$ cat src/rtl/fifo_fill_ctrl.sv
// -----------------------------------------------------------------------------
// fifo_fill_ctrl
// Upstream fill stage for the matrix-vector MAC array. On a start pulse it
// reads NUM_ROWS packed words from memory (rows 0..NUM_ROWS-2 = matrix A,
// last row = vector B), unpacks each word LSB byte first and writes one byte
// per cycle into the FIFO matching the row. Memory waitrequest and the
// selected FIFO's wrfull both stall the sequence without losing data.
//
// Ports
//   clk, rst_n          clock, asynchronous active-low reset
//   start               one-cycle fill request (ignored while busy)
//   mem_address/_read   registered word read request, held while waitrequest
//   mem_waitrequest     request not accepted this cycle
//   mem_readdata/valid  read response, only consumed while waiting for it
//   fifo_data           byte shared by every FIFO data input
//   fifo_wrreq          one-hot write strobe, bit r drives FIFO r
//   fifo_wrfull         full flag from each FIFO
//   busy / done         fill in progress / all rows loaded (held until restart)
// -----------------------------------------------------------------------------
module fifo_fill_ctrl #(
  parameter int DATA_WIDTH = 8,
  parameter int NUM_ROWS   = 9,
  parameter int WORD_BYTES = 8,
  parameter int ADDR_WIDTH = 32,
  parameter logic [ADDR_WIDTH-1:0] BASE_ADDR = '0
) (
  input  logic                             clk,
  input  logic                             rst_n,
  input  logic                             start,
  output logic [ADDR_WIDTH-1:0]            mem_address,
  output logic                             mem_read,
  input  logic                             mem_waitrequest,
  input  logic [DATA_WIDTH*WORD_BYTES-1:0] mem_readdata,
  input  logic                             mem_readdatavalid,
  output logic [DATA_WIDTH-1:0]            fifo_data,
  output logic [NUM_ROWS-1:0]              fifo_wrreq,
  input  logic [NUM_ROWS-1:0]              fifo_wrfull,
  output logic                             busy,
  output logic                             done
);

  localparam int WORD_W = DATA_WIDTH * WORD_BYTES;
  localparam int ROW_W  = (NUM_ROWS > 1) ? $clog2(NUM_ROWS) : 1;
  localparam int BIDX_W = (WORD_BYTES > 1) ? $clog2(WORD_BYTES) : 1;
  localparam logic [ROW_W-1:0]  LAST_ROW  = ROW_W'(NUM_ROWS - 1);
  localparam logic [BIDX_W-1:0] LAST_BYTE = BIDX_W'(WORD_BYTES - 1);

  typedef enum logic [2:0] {
    S_IDLE   = 3'd0,
    S_REQ    = 3'd1,
    S_WAIT   = 3'd2,
    S_UNPACK = 3'd3,
    S_DONE   = 3'd4
  } state_t;

  state_t                  state_q, state_d;
  logic [ROW_W-1:0]        row_q, row_d;
  logic [BIDX_W-1:0]       byte_idx_q, byte_idx_d;
  logic [WORD_W-1:0]       data_q, data_d;
  logic                    mem_read_q, mem_read_d;
  logic [ADDR_WIDTH-1:0]   addr_q, addr_d;
  logic                    busy_q, busy_d;
  logic                    done_q, done_d;
  logic                    wr_s;

  // State and datapath registers with asynchronous reset to the idle values.
  always_ff @(posedge clk or negedge rst_n) begin
    if (!rst_n) begin
      state_q    <= S_IDLE;
      row_q      <= '0;
      byte_idx_q <= '0;
      data_q     <= '0;
      mem_read_q <= 1'b0;
      addr_q     <= BASE_ADDR;
      busy_q     <= 1'b0;
      done_q     <= 1'b0;
    end else begin
      state_q    <= state_d;
      row_q      <= row_d;
      byte_idx_q <= byte_idx_d;
      data_q     <= data_d;
      mem_read_q <= mem_read_d;
      addr_q     <= addr_d;
      busy_q     <= busy_d;
      done_q     <= done_d;
    end
  end

  // Next-state logic plus the combinational FIFO write strobe and data byte.
  always_comb begin
    state_d    = state_q;
    row_d      = row_q;
    byte_idx_d = byte_idx_q;
    data_d     = data_q;
    mem_read_d = mem_read_q;
    addr_d     = addr_q;
    busy_d     = busy_q;
    done_d     = done_q;
    fifo_wrreq = '0;
    fifo_data  = '0;
    wr_s       = 1'b0;

    case (state_q)
      S_IDLE, S_DONE: begin
        if (start) begin
          // The first read request is registered together with the state
          // change so it is on the bus in the very first REQ cycle.
          state_d    = S_REQ;
          row_d      = '0;
          byte_idx_d = '0;
          mem_read_d = 1'b1;
          addr_d     = BASE_ADDR;
          busy_d     = 1'b1;
          done_d     = 1'b0;
        end else begin
          state_d = state_q;
        end
      end

      S_REQ: begin
        if (mem_read_q && !mem_waitrequest) begin
          state_d    = S_WAIT;
          mem_read_d = 1'b0;
        end else begin
          state_d = S_REQ;
        end
      end

      S_WAIT: begin
        if (mem_readdatavalid) begin
          data_d     = mem_readdata;
          byte_idx_d = '0;
          state_d    = S_UNPACK;
        end else begin
          state_d = S_WAIT;
        end
      end

      S_UNPACK: begin
        fifo_data        = data_q[int'(byte_idx_q) * DATA_WIDTH +: DATA_WIDTH];
        // A full target FIFO simply holds the byte index: no write, no loss.
        wr_s             = !fifo_wrfull[row_q];
        fifo_wrreq[row_q] = wr_s;
        if (wr_s) begin
          if (byte_idx_q == LAST_BYTE) begin
            byte_idx_d = '0;
            if (row_q == LAST_ROW) begin
              state_d = S_DONE;
              busy_d  = 1'b0;
              done_d  = 1'b1;
            end else begin
              state_d    = S_REQ;
              row_d      = row_q + ROW_W'(1);
              mem_read_d = 1'b1;
              addr_d     = BASE_ADDR + ADDR_WIDTH'(row_q) + ADDR_WIDTH'(1);
            end
          end else begin
            byte_idx_d = byte_idx_q + BIDX_W'(1);
          end
        end else begin
          byte_idx_d = byte_idx_q;
        end
      end

      default: begin
        state_d = S_IDLE;
      end
    endcase
  end

  assign mem_read    = mem_read_q;
  assign mem_address = addr_q;
  assign busy        = busy_q;
  assign done        = done_q;

endmodule

$ cat config.mk
export PLATFORM = asap7
export DESIGN_NAME = fifo_fill_ctrl
export DESIGN_NICKNAME = d
export VERILOG_FILES = /design/src/rtl/fifo_fill_ctrl.sv
export SDC_FILE = /design/constraint.sdc
export NUM_CORES = 1
export LEC_CHECK = 0
export ABC_AREA = 0
export BUFFER_PORTS_ARGS = -buffer_cell BUFx2_ASAP7_75t_R
export CORE_MARGIN = 0.5
export CORE_UTILIZATION = 35
export CORNER = TC
export DETAILED_ROUTE_END_ITERATION = 6
export PLACE_DENSITY = 0.67
export SYNTH_ARGS = -nofsm -noshare
export SYNTH_HDL_FRONTEND = slang
export SYNTH_SLANG_ARGS = --single-unit
$ cat constraint.sdc
# times in ps, capacitances in fF
create_clock -name clk -period 316 [get_ports clk]
set_input_delay 79 -clock clk [delete_from_list [all_inputs] [get_ports clk]]
set_output_delay 79 -clock clk [all_outputs]
set_load 1 [all_outputs]
Word level (Yosys, flattened, before mapping)
Cells that the tools add are included.

cells by class
  eq/ne operators = 13
  bitwise logic cells = 1
  reduce and logical (&&, ||, !) cells = 15
  order comparisons = 2
  divide/modulo/power cells = 0
  mux-type cells = 43
  multipliers = 0
  shift operators = 1
  add/sub/neg operators = 3

operators by type and width
  kind                                                                          number
  32-bit two-way mux                                                            4
  32-bit one-hot mux with 2 select lines                                        1
  64-bit by 7-bit variable part select with 8-bit output                        1
  3-bit two-way mux                                                             8
  4-bit two-way mux                                                             4
  1-bit two-way mux                                                             15
  2-bit != test, second input constant                                          7
  3-bit one-hot mux with 4 select lines                                         1
  5-bit AND reduction                                                           2
  9-bit bitwise AND                                                             1
  9-bit two-way mux                                                             1
  3-bit one-hot mux with 3 select lines                                         1
  8-bit two-way mux                                                             1
  4-bit one-hot mux with 2 select lines                                         1
  3-bit by 2-bit == test with 1-bit output, second input constant               2
  3-bit == test, second input constant                                          2
  6-bit AND reduction                                                           1
  3-bit nonzero test                                                            2
  4-bit by 1-bit adder with 5-bit output, second input constant                 1
  4-bit by 5-bit less-than comparator with 1-bit output, second input constant  1
  4-bit by 1-bit adder with 4-bit output, second input constant                 1
  1-bit binary-select mux with 4-bit select                                     1
  1-bit demux with 4-bit select                                                 1
  4-bit == test, second input constant                                          1
  14 further kinds                                                              17

word-level totals
  memory bits (writable) = 0
  register bits = 109
  logic and storage cells = 86
  input bits = 78
  memories kept = 0
  bits in latches = 0
  ROM bits = 0

Longest topological paths before layout
Gate-level depths: netlist (run 1).

  depth after elaboration = 6
  mapped depth = 8

Worst setup path after synthesis (run 1)
Ideal clock, no wire load.

  path kind = register -> output
  start = reg row_q[1]
  end = out fifo_wrreq[1]
  path slack = -9.4 ps
  arrival time = 246.4 ps
  path buffers = 2
  data required time = 237.0 ps
  stages on the path, launching flop included = 8
  path through = DFFASRHQNx1 -> BUFx6f -> OR2x2 -> OAI21x1 -> AOI211x1 -> AOI22x1 -> BUFx2 -> AND5x1

between the ends
  cells in the longest elaborated chain, start to end = 6

RTL lines
  what                                                                                                                                                  line  RTL
  start: declaration                                                                                                                                    57    logic [ROW_W-1:0] row_q, row_d;
  start signal: assignment                                                                                                                              79    row_q <= row_d;
  4-bit by 5-bit less-than comparator with 1-bit output (not written as such) / 4-bit by 1-bit >= comparator with 1-bit output (equally long branches)  143   fifo_wrreq[row_q] = wr_s;
  1-bit logical AND (not written as such)                                                                                                               143
  1-bit two-way mux (not written as such)                                                                                                               143
  1-bit demux with 4-bit select                                                                                                                         143
  9-bit bitwise AND (no line) (*)                                                                                                                       --
  9-bit two-way mux (*)                                                                                                                                 103   case (state_q)
  end: declaration                                                                                                                                      36    output logic [NUM_ROWS-1:0] fifo_wrreq,

Mark *: on every way between the ends. The rest lies on a longest branch, timed or not. The select of a mux whose other input is x is not followed.

Worst setup path in the final report (run 1)
  start = reg row_q[1]
  end = out fifo_wrreq[5]

Same word-level chain as after synthesis.

==> results of run 1 <==
[registers in the layout, summed over array words and instances, names as in the netlist]
register	cells
mem_address	2
done	1
state_q	3
mem_read	1
busy	1
byte_idx_q	3
row_q	3
data_q	64
[path summary, 6_finish.rpt]
| check | startpoint | endpoint | slack [ps] | cells after the start |
|---|---|---|---|---|
| hold reg to reg | mem_address[4] | mem_address[4] | 56 | 1 |
| hold / removal | mem_readdata[45] | data_q[45] | 31 | 2 |
| setup / recovery | row_q[1] | fifo_wrreq[5] | -90 | 8 |
| max in group asynchronous | rst_n | data_q[35] | 231 | 2 |
| min in group asynchronous | rst_n | data_q[20] | 33 | 2 |
| setup reg to reg | row_q[1] | mem_address[3] | -11 | 10 |
[metrics by stage]
step           util [%]  cell area [um2]  setup WS (ps)
5_1_grt            46.3             85.1           -104
6_report           46.3             85.1          -89.8
2_1_floorplan         -             70.4         -0.366
4_1_cts            46.0             84.6          -94.4
3_3_place_gp       43.1             79.2          -26.9
3_5_place_dp       43.1             79.2          -31.8
[logic make-up after synthesis]
kind of cell	count (synthesis)	share of synthesized area, %
compound gates	128	20.0
buf+inv	118	11.2
flops	78	45.3
other cells	2	0.134
simple gates	170	23.4
[cell usage in the layout, fill, tap and decap left out, types with 3 or more instances in the layout]
cell type	Yosys	routed
AND2x2	7	6
AND3x1	12	12
AND4x1	11	11
AND5x2	0	3
AO21x1	71	71
AO21x2	3	3
BUFx12f	0	10
BUFx2	59	85
BUFx3	0	45
BUFx4	0	9
BUFx6f	4	9
DFFASRHQNx1	78	78
INVx1	53	52
INVx3	0	3
INVx4	0	3
NAND2x1	37	35
NOR2x1	69	69
OA211x2	35	35
OA21x2	3	3
OAI21x1	8	8
OR2x2	4	4
OR3x1	21	21
TIEHIx1	1	78
TIELOx1	1	27
[critical path, cell delays in order, from the launching register on]
cell and delay (ps):
DFFASRHQNx1 73, BUFx6f 28, OR2x2 24, OAI21x1 8, AOI211x1 24, AOI22x1 27
BUFx6f 25, AND4x1 31, BUFx3 19
[layer usage]
| metal | global-route usage [%] | vias to the layer above |
|---|---|---|
| M4 | 2.39 | 68 |
| M1 | - | 1919 |
| M6 | 0 | 0 |
| M7 | 0 | - |
| M3 | 16.8 | 358 |
| M5 | 2.67 | 0 |
| M2 | 20.3 | 2754 |
[repair_timing]
item | 4_1_cts | 5_1_grt
gates cloned | 8 | 0
pin swaps | 19 | 12
setup buffers | 9 | 1
endpoints found under the setup margin | 21 | 30
gates resized for setup | 47 | 8
[power breakdown]
part,leakage [nW],switching [mW],internal [mW]
registers,13.3,0.113,0.478
logic,47.7,0.445,0.545
clock network,2.29,0.106,0.0937
total,63.3,0.664,1.12
[layout make-up]
class                   count  area, um2
fillers                   974       98.6
flip-flops and latches     78       29.6
multi-input cells         298       29.0
repair buffers            151       14.6
tie cells                 105       4.59
well taps                 100       2.92
inverters                  55       2.49
clock buffers              12       1.50
clock inverters             4      0.321
==> impl_metrics.csv, run 1 <==
group,metric,value,unit
run_status,status,"finished, violations left",
run_status,violations,"negative setup slack",
detailed_routing,drtAntennaViolNets,0,
clocking,numCtsBuffers,9,
detailed_routing,wl_m4,153,um
finish,final_cells,803,
detailed_routing,highest_layer,"M5",
yosys,yosysTopAreaCellShare,45.3,%
detailed_routing,drt-m2-wl,557,um
critical_path,start_kind,"flip-flop",
yosys,synthCells,496,
clocking,cts.sinks,78,
sta,relSlewSlack,15.5,%
clocking,insertion_delay,64,ps
sta,tightest_slew,271,ps
yosys,synth-warning-count,1,
finish,nets,776,
detailed_routing,drt_first_iter_violations,183,
clocking,cts_tree,"built",
yosys,yosys.area.top_type,"DFFASRHQNx1",
global_route,grt-ovfl-total,0,
die,coreArea,184,um2
global_route,grt_max_degree,130,
sta,fmax,2.46,GHz
global_route,grt_pass1_vias,4783,
clocking,clockBufferDepth,2,
critical_path,cp.required,237,ps
detailed_routing,num_vias,5099,
global_route,track_usage,8.60,%
sta,hold_violations,0,
sta,rsz0062_at_grt,"true",
critical_path,path_max_fanout,7,
yosys,netlist_top_cells_area,"DFFASRHQNx1 (45%), AO21x1 (9.5%), NOR2x1 (9.2%)",
die,start_util,35.6,%
clocking,htreeDepth,3,
sta,finalCritPeriodShare,128,%
power,p_leak,63.3,nW
sta,fin_crit,406,ps
yosys,yosysMostFrequentCell,"DFFASRHQNx1",
yosys,synth-seq-cells,78,
placed_design,dp_cells,770,
power,ir_worst_vdd,4.60,mV
sta,setup_viol,41,
die,pin_count,130,
power,p_per_area,20900,nW/um2
sta,slew_viol_final,0,
power,p_total,1.78,mW
critical_path,cp.arrival,327,ps
sta,tns,-1491,ps
detailed_routing,dr_wl_m3,709,um
finish,antenna_cells,0,
yosys,async_flop_share,100,%
hold_path,min_path_type,"primary input to flip-flop",
clocking,cts_root_buf,"BUFx4",
finish,layout-drive-gt1-share,32.7,%
detailed_routing,wl_per_cell,1.83,um
yosys,synthFlopType,"DFFASRHQNx1",
detailed_routing,first_pass_iters,2,
yosys,synth_area,65.3,um2
placed_design,numPortBuffers,102,
yosys,yosys-top-cells-count,"DFFASRHQNx1 (78), AO21x1 (71), NOR2x1 (69), BUFx2 (59), INVx1 (53)",
run,cap_viol_max_count,0,
yosys,yosysSeqAreaShare,45.3,%
die,rows,50,
die,die_h,14.7,um
die,fp.dieW,14.7,um
sta,final.setup_skew,3.60,ps
global_route,grt_pass1_wl,2.35,mm
clocking,cts_hold_buf,0,
clocking,clk_pin_slew,25,ps
placed_design,place_congestion,0.567,
yosys,yosys.cell_types.count,31,
die,die-area,215,um2
detailed_routing,vias_per_cell,6.35,
detailed_routing,wl,1.47,mm
placed_design,dp_hpwl,1.01,mm
sta,setup_slack,-89.8,ps
detailed_routing,drc,0,
critical_path,crit_type,"flip-flop to output pin",
finish,area_growth,30.2,%
critical_path,crit_path_end_kind,"output pin",
yosys,avgSynthCellArea,0.132,um2
sta,whs,31.1,ps
(Power assumes the default switching activity.)
==> inputs of run 2 (changes only) <==
--- a/config.mk
+++ b/config.mk
@@ -11,7 +11,7 @@
 export CORE_UTILIZATION = 35
 export CORNER = TC
 export DETAILED_ROUTE_END_ITERATION = 6
-export PLACE_DENSITY = 0.67
+export PLACE_DENSITY = 0.65
 export SYNTH_ARGS = -nofsm -noshare
 export SYNTH_HDL_FRONTEND = slang
 export SYNTH_SLANG_ARGS = --single-unit
==> constraint.sdc (replaced) <==
# times in ps, capacitances in fF
create_clock -name clk -period 440 [get_ports clk]
set_input_delay 110 -clock clk [delete_from_list [all_inputs] [get_ports clk]]
set_output_delay 110 -clock clk [all_outputs]
set_load 1 [all_outputs]
==> impl_metrics.csv, run 2 (synthesized netlist as in run 1, its figures left out) <==
group,metric,value,unit
finish,antenna_cells,0,
critical_path,path_max_fanout,8,
sta,tightest_slew,247,ps
placed_design,dp_hpwl,981,um
die,die_h,14.7,um
sta,final.setup_skew,3.38,ps
die,die-area,215,um2
detailed_routing,vias_per_cell,6.37,
clocking,clockBufferDepth,2,
global_route,grt_max_degree,129,
detailed_routing,first_pass_iters,4,
finish,final_common_cell,"BUFx2",
sta,hold_violations,0,
hold_path,min_path_type,"flip-flop to flip-flop",
power,ir_worst_vdd,3.25,mV
finish,largest-register,"data_q",
clocking,htreeDepth,3,
critical_path,r2r_setup_slack,91,ps
die,pin_count,130,
die,coreArea,184,um2
power,p_per_area,14600,nW/um2
sta,fin_crit,433,ps
critical_path,crit_path_end_kind,"output pin",
die,fp.dieW,14.7,um
clocking,cts_root_buf,"BUFx4",
clocking,insertion_delay,63,ps
placed_design,place_congestion,0.593,
critical_path,cp.arrival,323,ps
finish,largest_reg_flops,64,
sta,fmax,2.31,GHz
power,p_leak,50.8,nW
critical_path,crit_type,"flip-flop to output pin",
detailed_routing,drtAntennaViolNets,0,
sta,slew_viol_final,0,
sta,rsz0062_at_grt,"true",
placed_design,numPortBuffers,102,
global_route,grt_pass1_wl,2.18,mm
global_route,track_usage,7.95,%
finish,nets,744,
critical_path,cp.required,330,ps
detailed_routing,drc,0,
global_route,grt-ovfl-total,0,
sta,whs,56.3,ps
sta,relSlewSlack,22.9,%
finish,area_growth,20.7,%
critical_path,start_kind,"flip-flop",
power,p_total,1.15,mW
detailed_routing,wl_per_cell,1.80,um
clocking,cts.sinks,78,
run,cap_viol_max_count,0,
die,rows,50,
run_status,status,"completed",
clocking,cts_tree,"built",
finish,utilization,42.9,%
finish,final_cell_mix,"BUFx2 (99), DFFASRHQNx1 (78), TIEHIx1 (78), AO21x1 (71), NOR2x1 (69)",
sta,setup_viol,0,
detailed_routing,num_vias,4895,
clocking,numCtsBuffers,9,
clocking,clk_pin_slew,23,ps
detailed_routing,wl,1.38,mm
die,start_util,35.6,%
sta,finalCritPeriodShare,98.5,%
detailed_routing,drt_first_iter_violations,163,
clocking,cts_hold_buf,0,
global_route,grt_pass1_vias,4596,
finish,layout-drive-gt1-share,28.3,%
run 2: final timing paths:
kind | start | end | cells past startpoint
min in group asynchronous | rst_n | data_q[25] | 1
hold reg to reg | mem_address[4] | mem_address[4] | 1
setup / recovery | row_q[1] | fifo_wrreq[6] | 8
setup reg to reg | state_q[1] | data_q[27] | 5
hold / removal | mem_address[4] | mem_address[4] | 1
max in group asynchronous | rst_n | row_q[2] | 2
run 2: area by class of cell:
cell class / instances / area, um2
Tie cell: 105 / 4.59
Sequential cell: 78 / 29.6
Tap cell: 100 / 2.92
Timing Repair Buffer: 118 / 9.23
Fill cell: 969 / 105
Clock buffer: 13 / 1.41
Inverter: 55 / 2.43
Clock inverter: 1 / 0.0729
Multi-Input combinational cell: 299 / 28.6
run 2: routing by layer:
| layer | wire [um] | up-vias | GRT usage, % |
|---|---|---|---|
| M5 | 56 | 0 | 3.02 |
| M2 | 554 | 2656 | 19.3 |
| M6 | 0 | 0 | 0 |
| M7 | 0 | - | 0 |
| M3 | 644 | 321 | 14.9 |
| M1 | - | 1856 | - |
| M4 | 127 | 62 | 2.03 |
run 2: repair_timing:
item	CTS	global route
endpoints found under the setup margin	8	11
setup buffers	5	4
gates resized for setup	1	6
pin swaps	2	5
cloned	1	0
run 2: critical path: stages, from the launching register on:
cell and delay (ps):
DFFASRHQNx1 68, BUFx6f 28, OR2x2 25, OAI21x1 8, AOI211x1 24, BUFx3 29
AOI22x1 23, AND4x1 36, BUFx3 19
run 2: metrics by stage:
step                cells  cell area [um2]  setup WS [ps]  TNS (ps)
global route          769             78.8          -10.6     -16.5
floorplan             599             69.8           56.3         0
CTS                   765             78.4           4.93         0
global placement      745             76.1           19.7         0
detailed placement    745             76.1           15.7         0
finish                769             78.8           6.66         0
run 2: where the power goes:
part           switching, mW  internal [mW]
clock network         0.0684         0.0573
registers             0.0842          0.343
logic                  0.287          0.312
total                  0.440          0.713
==> inputs of run 3 (changes only) <==
--- a/config.mk
+++ b/config.mk
@@ -7,7 +7,7 @@
 export LEC_CHECK = 0
 export ABC_AREA = 0
 export BUFFER_PORTS_ARGS = -buffer_cell BUFx2_ASAP7_75t_R
-export CORE_MARGIN = 0.5
+export CORE_MARGIN = 1
 export CORE_UTILIZATION = 35
 export CORNER = TC
 export DETAILED_ROUTE_END_ITERATION = 6
==> impl_metrics.csv, run 3 (synthesized netlist as in run 1, its figures left out) <==
group,metric,value,unit
clocking,htreeDepth,3,
critical_path,path_max_fanout,5,
die,coreArea,184,um2
sta,final.setup_skew,3.95,ps
placed_design,place_congestion,0.578,
placed_design,numPortBuffers,102,
detailed_routing,vias_per_cell,6.22,
finish,antenna_cells,0,
clocking,cts_root_buf,"BUFx4",
sta,fin_crit,435,ps
clocking,numCtsBuffers,9,
power,p_leak,51.3,nW
run_status,status,"completed",
power,p_per_area,14800,nW/um2
sta,finalCritPeriodShare,98.8,%
die,start_util,35.6,%
finish,fill_cells,984,
critical_path,cp-startpoint,"row_q[1]",
sta,slew_viol_final,0,
global_route,track_usage,7.12,%
finish,final_cell_mix,"BUFx2 (99), DFFASRHQNx1 (78), TIEHIx1 (78), AO21x1 (71), NOR2x1 (69)",
critical_path,crit_path_end_kind,"output pin",
clocking,clk_pin_slew,23,ps
power,ir_worst_vdd,2.78,mV
detailed_routing,drt_first_iter_violations,193,
run,cap_viol_max_count,0,
sta,setup_viol,0,
die,rows,50,
global_route,grt_max_degree,130,
hold_path,min_path_type,"primary input to asynchronous set/reset pin",
die,die_h,15.7,um
detailed_routing,first_pass_iters,4,
detailed_routing,wl,1.43,mm
detailed_routing,num_vias,4769,
critical_path,crit_type,"flip-flop to output pin",
sta,fmax,2.30,GHz
finish,area_growth,21.0,%
sta,relSlewSlack,10.5,%
clocking,insertion_delay,63,ps
global_route,grt-ovfl-total,0,
critical_path,cp.arrival,325,ps
clocking,cts.sinks,78,
finish,largest_reg_flops,64,
finish,utilization,43.0,%
die,die-area,245,um2
critical_path,cp.required,330,ps
finish,largest-register,"data_q",
global_route,grt_pass1_wl,2.26,mm
clocking,cts_tree,"built",
finish,final_common_cell,"BUFx2",
detailed_routing,wl_per_cell,1.86,um
power,p_total,1.17,mW
detailed_routing,drc,0,
global_route,grt_pass1_vias,4620,
die,pin_count,130,
critical_path,start_kind,"flip-flop",
finish,layout-drive-gt1-share,28.2,%
detailed_routing,drtAntennaViolNets,0,
critical_path,r2r-start,"state_q[1]",
clocking,clockBufferDepth,2,
placed_design,dp_hpwl,1.03,mm
finish,nets,741,
sta,tightest_slew,286,ps
sta,hold_violations,0,
sta,rsz0062_at_grt,"true",
die,fp.dieW,15.7,um
run 3: repair_timing:
item | in CTS | in global routing
gates resized for setup | 2 | 5
pin swaps | 3 | 11
cloned | 1 | 0
setup buffers | 6 | 1
hold buffers | 0 | 0
endpoints found under the hold margin | 0 | 0
setup endpoints to repair | 9 | 16
run 3: per-stage QoR:
| stage | instances | TNS, ps | instance area (um2) | hold WS (ps) | setup slack, ps |
|---|---|---|---|---|---|
| after CTS | 766 | 0 | 78.8 | 40.0 | 0.0632 |
| after detailed placement | 744 | 0 | 76.0 | 58.0 | 14.1 |
| after floorplan | 599 | 0 | 69.8 | 54.8 | 56.3 |
| after global placement | 744 | 0 | 76.0 | 57.0 | 18.5 |
| after global routing | 767 | -23.9 | 79.1 | 38.9 | -7.52 |
| final | 767 | 0 | 79.1 | 43.0 | 5.20 |
run 3: final timing paths:
| kind | slack (ps) | end | cells past startpoint |
|---|---|---|---|
| worst max-delay path | 5 | fifo_wrreq[2] | 7 |
| worst min-delay path | 43 | data_q[25] | 1 |
| worst max register to register | 80 | data_q[11] | 5 |
| worst min register to register | 57 | done | 1 |
| max in group asynchronous | 294 | mem_read | 2 |
| min in group clk | 57 | done | 1 |
run 3: metal layers:
metal	vias up	global-route usage (%)	wire, um
M6	0	0	0
M5	0	2.26	60
M7	-	0	0
M2	2551	16.8	558
M3	299	13.1	642
M1	1851	-	-
M4	68	2.93	164
run 3: layout make-up:
type	instances	area (um2)	area share (%)
Timing Repair Buffer	115	9.01	11.4
Multi-Input combinational cell	299	28.6	36.2
Sequential cell	78	29.6	37.4
Tie cell	105	4.59	5.81
Clock buffer	14	1.78	2.25
Tap cell	100	2.92	3.69
Inverter	55	2.43	3.08
Clock inverter	1	0.102	0.129
run 3: where the power goes:
group	total, mW	switching, mW	internal [mW]
clock	0.147	0.0710	0.0763
combinational	0.593	0.285	0.308
sequential	0.427	0.0842	0.343
total	1.17	0.440	0.727
run 3: critical path, stage by stage, from the launching register on:
cell	delay, ps
DFFASRHQNx1	73
BUFx3	30
NAND2x1	10
OA211x2	27
AOI211x1	19
AOI22x1	37
AND5x1	45
BUFx3	19
